--- config.mk ---
export PLATFORM = ihp-sg13g2
export DESIGN_NAME = array_reverse_io_buffer
export DESIGN_NICKNAME = d
export VERILOG_FILES = /design/src/rtl/array_reverse_io_buffer.sv
export SDC_FILE = /design/constraint.sdc
export NUM_CORES = 2
export LEC_CHECK = 0
export ABC_CLOCK_PERIOD_IN_PS = 2100
export BUFFER_PORTS_ARGS = -buffer_cell sg13g2_buf_4
export CAP_MARGIN = 20
export CORE_MARGIN = 22
export CORE_UTILIZATION = 55
export DETAILED_ROUTE_END_ITERATION = 16
export GPL_TIMING_DRIVEN = 0
export PLACE_DENSITY = 0.75
export SYNTH_ARGS = -nofsm -noshare
export SYNTH_HDL_FRONTEND = slang
export SYNTH_SLANG_ARGS = --single-unit
export TNS_END_PERCENT = 10
--- constraint.sdc ---
create_clock -name clock -period 2.1 [get_ports clock]
set_input_delay 0.315 -clock clock [delete_from_list [all_inputs] [get_ports clock]]
set_output_delay 0.315 -clock clock [all_outputs]
set_load 0.005 [all_outputs]
--- src/rtl/array_reverse_io_buffer.sv ---
// Per-thread, per-lane receive buffer behind the lane-reversing I/O queue.
// Ports: clock/reset, in/in_wren -> in_full, rd_en -> out/out_empty, thread.
module array_reverse_io_buffer #(
  parameter int WORD_WIDTH        = 36,
  parameter int LANE_COUNT        = 8,
  parameter int THREAD_COUNT      = 8,
  parameter int THREAD_ADDR_WIDTH = 3
) (
  input  logic                             clock,
  input  logic                             reset,
  input  logic [WORD_WIDTH*LANE_COUNT-1:0] in,
  input  logic [LANE_COUNT-1:0]            in_wren,
  output logic [LANE_COUNT-1:0]            in_full,
  input  logic [LANE_COUNT-1:0]            rd_en,
  output logic [WORD_WIDTH*LANE_COUNT-1:0] out,
  output logic [LANE_COUNT-1:0]            out_empty,
  output logic [THREAD_ADDR_WIDTH-1:0]     thread
);

  localparam int TW = THREAD_ADDR_WIDTH;
  localparam int W  = WORD_WIDTH;
  localparam int L  = LANE_COUNT;

  logic [TW-1:0] thread_q, thread_d;

  logic [THREAD_COUNT-1:0][L-1:0] full_q, full_d;
  logic [W-1:0] mem_q [THREAD_COUNT][L];

  logic [W*L-1:0] out_q, out_d;
  logic [L-1:0]   empty_q, empty_d;
  logic [L-1:0]   infull_q, infull_d;
  logic [L-1:0]   wr_ok;
  logic [L-1:0]   f_cur;

  always_comb begin
    if (thread_q == TW'(THREAD_COUNT - 1))
      thread_d = '0;
    else
      thread_d = thread_q + TW'(1);

    f_cur    = full_q[thread_q];
    full_d   = full_q;
    out_d    = out_q;
    empty_d  = '0;
    infull_d = '0;
    wr_ok    = '0;

    for (int l = 0; l < L; l++) begin
      // A read in the same cycle frees the slot, so a write into a
      // full slot is accepted only when it is also being read.
      wr_ok[l] = in_wren[l] & (~f_cur[l] | rd_en[l]);

      if (rd_en[l] & f_cur[l]) begin
        out_d[l*W +: W]  = mem_q[thread_q][l];
        full_d[thread_q][l] = 1'b0;
      end

      empty_d[l]  = rd_en[l] & ~f_cur[l];
      infull_d[l] = in_wren[l] & f_cur[l] & ~rd_en[l];

      if (wr_ok[l])
        full_d[thread_q][l] = 1'b1;
    end
  end

  always_ff @(posedge clock) begin
    if (reset) begin
      thread_q <= '0;
      full_q   <= '0;
      out_q    <= '0;
      empty_q  <= '0;
      infull_q <= '0;
    end else begin
      thread_q <= thread_d;
      full_q   <= full_d;
      out_q    <= out_d;
      empty_q  <= empty_d;
      infull_q <= infull_d;
    end
  end

  // Data words carry no reset; the full bits alone say what is valid.
  always_ff @(posedge clock) begin
    for (int l = 0; l < L; l++) begin
      if (wr_ok[l] && !reset)
        mem_q[thread_q][l] <= in[l*W +: W];
    end
  end

  assign thread    = thread_q;
  assign out       = out_q;
  assign out_empty = empty_q;
  assign in_full   = infull_q;

endmodule

### After elaboration in Yosys (flattened, before gate mapping)

Memories as Yosys holds them, arrays and structs flattened. A register that Yosys moved wholly into a read port is not among the register bits.
Index checks and enable logic that the tools add are counted.

| cells by class | value |
|---|---|
| $add $sub $neg | 1 |
| magnitude comparators | 2 |
| equal/unequal tests | 1 |
| mux-type cells | 51 |
| bitwise logic cells | 88 |
| reduce and logical (&&, ||, !) cells | 11 |

Operator list:

| cell | number |
|---|---|
| 2-to-1 mux 64 bit | 16 |
| bitwise AND 64 bit | 8 |
| inverter 64 bit | 8 |
| bitwise OR 64 bit | 8 |
| demux 8 bit (select 3 bit) | 8 |
| bitwise AND 1 bit | 40 |
| binary-select mux 8 bit (select 3 bit) | 1 |
| 2-to-1 mux 1 bit | 17 |
| 2-to-1 mux 8 bit | 2 |
| inverter 1 bit | 16 |
| logical AND 1 bit | 9 |
| bitwise OR 1 bit | 8 |
| 2-to-1 mux 7 bit | 1 |
| 2-to-1 mux 3 bit | 2 |
| 2-to-1 mux 6 bit | 1 |
| 2-to-1 mux 5 bit | 1 |
| < comparator 3 x 4 -> 1 bit (second input constant) | 1 |
| 2-to-1 mux 4 bit | 1 |
| adder 3 x 1 -> 3 bit (second input constant) | 1 |
| == test 3 bit (second input constant) | 1 |
| greater-or-equal comparator 3 x 1 -> 1 bit (second input constant) | 1 |
| 2-to-1 mux 2 bit | 1 |
| OR reduction 2 bit | 1 |
| zero test 1 bit | 1 |

| word-level totals | value |
|---|---|
| flip-flop bits (word level) | 371 |
| RAM bits | 2304 |
| input port bits | 306 |
| output and inout bits | 307 |
| word-level logic and storage cells | 174 |
| memories | 1 |

Memories:

| memory | depth | bits a word | read ports | clocked after Yosys merged registers in | wr ports | line | source |
|---|---|---|---|---|---|---|---|
| mem_q | 8 | 288 | 1 | 1 | 1 | 27 | `logic [W-1:0] mem_q [THREAD_COUNT][L];` |

### Logic depth before layout (Yosys ltp)

| depth | value |
|---|---|
| depth in word-level cells | 37 |
| mapped depth | 14 |
| mapped depth without buffers | 6 |

### Worst setup path before layout

No wires, ideal clock.

| timing path | value |
|---|---|
| kind | register -> register |
| start | register thread_q[2] (netlist: thread[2]) |
| end | memory mem_q[3][178] (netlist bit) |
| library setup time | 0.119 ns |
| arrival | 1.542 ns |
| required time | 1.981 ns |
| setup slack | 0.439 ns |
| cell stages (with the launch flop) | 13 |
| path buffers | 6 |
| period minus slack after synthesis | 1.661 ns |
| cell sequence | dfrbpq_1 > buf_16 > buf_16 > mux2_1 > a21o_1 > a221oi_1 > buf_8 > or2_2 > buf_8 > nand3_1 > buf_8 > buf_16 > a21o_1 |

| between the ends | value |
|---|---|
| longest elaborated chain between the ends | 8 |

RTL lines:

| item | line | source |
|---|---|---|
| from (decl) | 24 | `logic [TW-1:0] thread_q, thread_d;` |
| from (signal assigned) | 74 | `thread_q <= thread_d;` |
| binary-select mux 8 bit (select 3 bit) | 41 | `f_cur = full_q[thread_q];` |
| 2-to-1 mux 8 bit (not written as such) | 41 |  |
| inverter 1 bit | 51 | `wr_ok[l] = in_wren[l] & (~f_cur[l] \| rd_en[l]);` |
| bitwise OR 1 bit | 51 |  |
| bitwise AND 1 bit | 51 |  |
| logical AND 1 bit | 85 | `if (wr_ok[l] && !reset)` |
| 2-to-1 mux 1 bit | 85 |  |
| 2-to-1 mux 1 bit (not written as such) | 86 | `mem_q[thread_q][l] <= in[l*W +: W];` |
| to (decl) | 27 |  |

Several ways; a longest one is shown, not always the timed one. The select of a mux whose other input is x is not followed.

### Worst setup path after layout

| timing path | value |
|---|---|
| start | input port reset |
| end | register empty_q[3] (netlist: out_empty[3]) |

RTL lines:

| item | line | source |
|---|---|---|
| from (decl) | 10 | `input logic reset,` |
| to (signal assigned) | 77 | `empty_q <= empty_d;` |
| to (decl) | 30 | `logic [L-1:0] empty_q, empty_d;` |

No word-level cell between the ends.

==> summary.md <==
| Metric | Value |
|---|---|
| Status | finished with violations |
| Violated checks | max-fanout violations, negative setup slack |
| WP buf/inv | 8 |
| Chip width | ~690 microns |
| Final Worst Setup Slack | -0.2913 ns |
| Worst path arrival time | about 2.7 ns |
| Initial antenna violation count | between 60 and 70 |
| DR pass1 iterations | 6 |
| PD cells | between 500 and 600 nW/um^2 |
| Crit Path Class | primary input to register |
| R2R Path Start | thread[1] |
| Seq/Total Area, Yosys | 57.31% |
| Min-Delay Path Class | primary input to register |
| Skew final | between 0.015 and 0.02 ns |
| Synthesized flop and latch total | 2675 |
| # nets final | 15230 |
| Port buffer count | 421 |
| Routed vias | 110000 |
| Drt total wl | 910700 microns |
| CTS Root Cell | buf_16 |
| Largest net degree at the start of global routing | 17 |
| CTS buffer count | roughly 420 |
| First-pass GRT wire length | roughly 1200000 microns |
| Worst-margin pin slew | 0.9798 ns |
| Clock-pin slew on the worst setup and hold paths | 0.03 ns |
| P&R area growth vs syn | 32.61% |
| Setup crit end kind | register |
| Row count | 170 |
| Crit path max-delay family | buffers and inverters |
| Worst-path maximum fanout | 8 |
| Leakage power | 9952 nW |
| Syn Area/Cell | 22.66 sq um |
| First DRT Iteration DRCs | 14370 |
| Period minus WS final | approximately 2.4 ns |
| Core ar. | between 400000 and 500000 sq um |
| I/O pin count | slightly above 600 |
| Fin. Hold Viols | 0 |
| Hold depth | 3 |
| Gate Count Post-Synth | just over 10000 |
| Max Slew Vio Count | 0 |
| Vias per Instance | approximately 7.3 |
| Hold path start | in_wren[5] |
| Dominant synthesized flop cell | dfrbpq_1 |
| Starting Density | between 50% and 60% |
| Slew headroom | between 60 and 70% |
| DIE AREA | 474400 sq um |
| Worst path slowest cell | buf_2 |
| CTS Sinks | ~2700 |
| Worst setup SP type | primary input |
| Synth Warn # | 1 |
| Tapcells | 0 |
| Worst r2r path cells | 15 |
| Die height | about 690 microns |
| Max-Cap Viols | 0 |
| Skew-Pair Late Insertion Delay | 0.49 ns |
| Top cell by count, worst path | buf_2 |
| RSZ-0062 raised after global routing | true |
| Final setup vio count | roughly 1400 |
| Final setup TNS | -87.52 ns |
| ANT nets after route | 0 |
| Peak VDD IR | roughly 29 mV |
| Metal3 routed WL | between 300000 and 400000 microns |
| Synthesized cell area | roughly 230000 sq um |
| Residual DRC count | 0 |
| Clk buf depth | 4 |
| Vias in the first global route | slightly above 100k |
| Non-Filler Instances | roughly 15000 |
| Fmax | ~0.42 GHz |
| Max incr delay on CP | between 0.3 and 0.4 ns |
| Post-Place Cells | 14020 |
| Max-fanout violation count | 5 |
| CTS tree | done |
| DRT Metal2 WL | 337000 microns |
| WHS Endpoint | full_q[5] |
| Grt total ovfl | 0 |
| Hpwl dp | 700300 microns |
| Worst-path cell chain | buf_2 -> inv_1 -> buf_2 -> buf_1 -> buf_1 -> buf_2 -> buf_2 -> buf_2 -> and3_1 |
| H-Tree Level Count | 6 |
| Reg2Reg Setup Slack | -0.20 ns |
| Share of cells above drive strength 1 | between 10% and 20% |
| Crit path required time | 2.41 ns |
| Netlist cell types | 39 |
| Critical R2R Capture | mem_q[1][280] |
| Tcrit/Tclk final | 113.9% |
| GPL Wtd Cong | 0.5748 |
| Routed wl Metal4 | roughly 150000 microns |
| Mean routed wirelength per cell | between 60 and 70 microns |
| Overall Global Routing Usage | a little under a quarter |
[cells in the mapped netlist (3+ instances only)]
cell | instances | share of area, %
nand4_1 | 9 | 0.043
mux4_1 | 186 | 3.1
dfrbpq_1 | 2675 | 57
buf_2 | 311 | 1.2
and3_1 | 20 | 0.11
o21ai_1 | 526 | 2.1
buf_4 | 186 | 1.2
mux2_1 | 1965 | 16
and2_1 | 64 | 0.25
nor2_2 | 3 | 0.014
buf_8 | 209 | 2.2
and4_1 | 5 | 0.032
buf_1 | 447 | 1.4
nand3_1 | 125 | 0.50
nor2b_1 | 29 | 0.12
nand2_1 | 481 | 1.5
a21o_1 | 480 | 2.7
a21oi_1 | 271 | 1.1
nand2b_1 | 45 | 0.18
and2_2 | 3 | 0.014
or2_1 | 8 | 0.032
a22oi_1 | 382 | 1.8
nor3_1 | 796 | 3.2
a221oi_1 | 228 | 1.4
inv_1 | 33 | 0.079
nor2_1 | 527 | 1.7
nor2b_2 | 3 | 0.017
nand2_2 | 6 | 0.029
buf_16 | 54 | 1.1
[sequential cells by signal, indices dropped and copies added (netlist names)]
| register | flops |
|---|---|
| full_q | 64 |
| out_empty | 8 |
| mem_q | 2304 |
| out | 288 |
| in_full | 8 |
| thread | 3 |
[tightest hold or removal path, delay by kind of cell]
family | cells | cell delay, ns
AND/OR/NAND/NOR | 1 | 0.04
buffers and inverters | 1 | 0.15
AO/OA/AOI/OAI | 1 | 0.10
[final cells by class]
cell class / count / area [sq um]
Multi-Input combinational cell: 6173 / 82400
Antenna cell: 30 / 163.3
Buffer: 1192 / 19600
Clock buffer: 462 / 20960
Timing Repair Buffer: 1756 / 29430
Fill cell: 15550 / 111000
Tie cell: 2675 / 19410
Sequential cell: 2675 / 131100
Inverter: 35 / 221.4
[kinds of logic (layout without fill, tap and decap cells)]
group / Yosys count / after routing / synth area share, %
buffers and inverters: 1242 / 3445 / 7.147
other: 1 / 2705 / 0.003174
multiplexers: 2151 / 2151 / 18.69
AO/OA/AOI/OAI: 1891 / 1891 / 9.114
flip-flops: 2675 / 2675 / 57.31
AND/OR/NAND/NOR: 2131 / 2131 / 7.731
[worst max path at each step]
stage	slack, ns	startpoint	end	cells past startpoint
after floorplan	0.44	thread[2]	mem_q[3][178]	12
after global placement	-0.96	thread[1]	out[122]	9
after detailed placement	-4.15	thread[1]	out[213]	20
after CTS	-0.19	thread[1]	out[213]	19
after global routing	-0.20	thread[2]	mem_q[1][142]	16
final	-0.29	reset	out_empty[3]	9
[repair_timing]
item,in CTS,in global routing
hold buffers,257,0
gates cloned,0,0
pin swaps,139,110
hold endpoints to repair,1381,0
resized for setup,1750,625
setup endpoints to repair,2672,2094
setup buffers,156,104
[metrics by stage]
stage	hold WS [ns]	setup slack, ns	power (mW)	area (sq um)	utilization [%]
2_1_floorplan	0.2604	0.4388	94.72	248100	-
3_3_place_gp	0.2705	-0.9597	100.3	254200	61.36
3_5_place_dp	0.2741	-4.154	102.2	260400	62.86
4_1_cts	0.00008055	-0.1909	151.4	297500	71.81
5_1_grt	0.05110	-0.1983	155.9	303100	73.18
6_report	0.1597	-0.2913	154.0	303200	73.20
[placed cells by master (no fill, tap or decap), types with 5 or more instances in the layout]
master | Yosys | layout
a21o_1 | 480 | 478
a21oi_1 | 271 | 251
a21oi_2 | 2 | 22
a221oi_1 | 228 | 228
a22oi_1 | 382 | 382
and2_1 | 64 | 61
and2_2 | 3 | 6
and3_1 | 20 | 20
and4_1 | 5 | 5
antennanp | 0 | 30
buf_1 | 447 | 702
buf_16 | 54 | 741
buf_2 | 311 | 385
buf_4 | 186 | 844
buf_8 | 209 | 481
dfrbpq_1 | 2675 | 2672
dlygate4sd3_1 | 0 | 257
inv_1 | 33 | 33
mux2_1 | 1965 | 1961
mux4_1 | 186 | 186
nand2_1 | 481 | 472
nand2_2 | 6 | 15
nand2b_1 | 45 | 44
nand3_1 | 125 | 125
nand4_1 | 9 | 9
nor2_1 | 527 | 510
nor2_2 | 3 | 20
nor2b_1 | 29 | 28
nor3_1 | 796 | 672
nor3_2 | 1 | 125
o21ai_1 | 526 | 526
or2_1 | 8 | 8
tiehi | 1 | 2675
[routing by layer]
metal,global-route usage [%],part of all wire [%]
Metal2,46.26,37
Metal3,37.61,43
Metal4,9.298,16
Metal5,2.406,4.0
[where the power goes]
| group | total, mW | switching, mW | internal (mW) |
|---|---|---|---|
| clock network | 48.8 | 16.9 | 32.0 |
| registers | 84.9 | 3.57 | 81.4 |
| logic | 20.2 | 10.2 | 9.99 |
| total | 154 | 30.7 | 123 |
No activity file was read; power rests on OpenSTA's default activity.
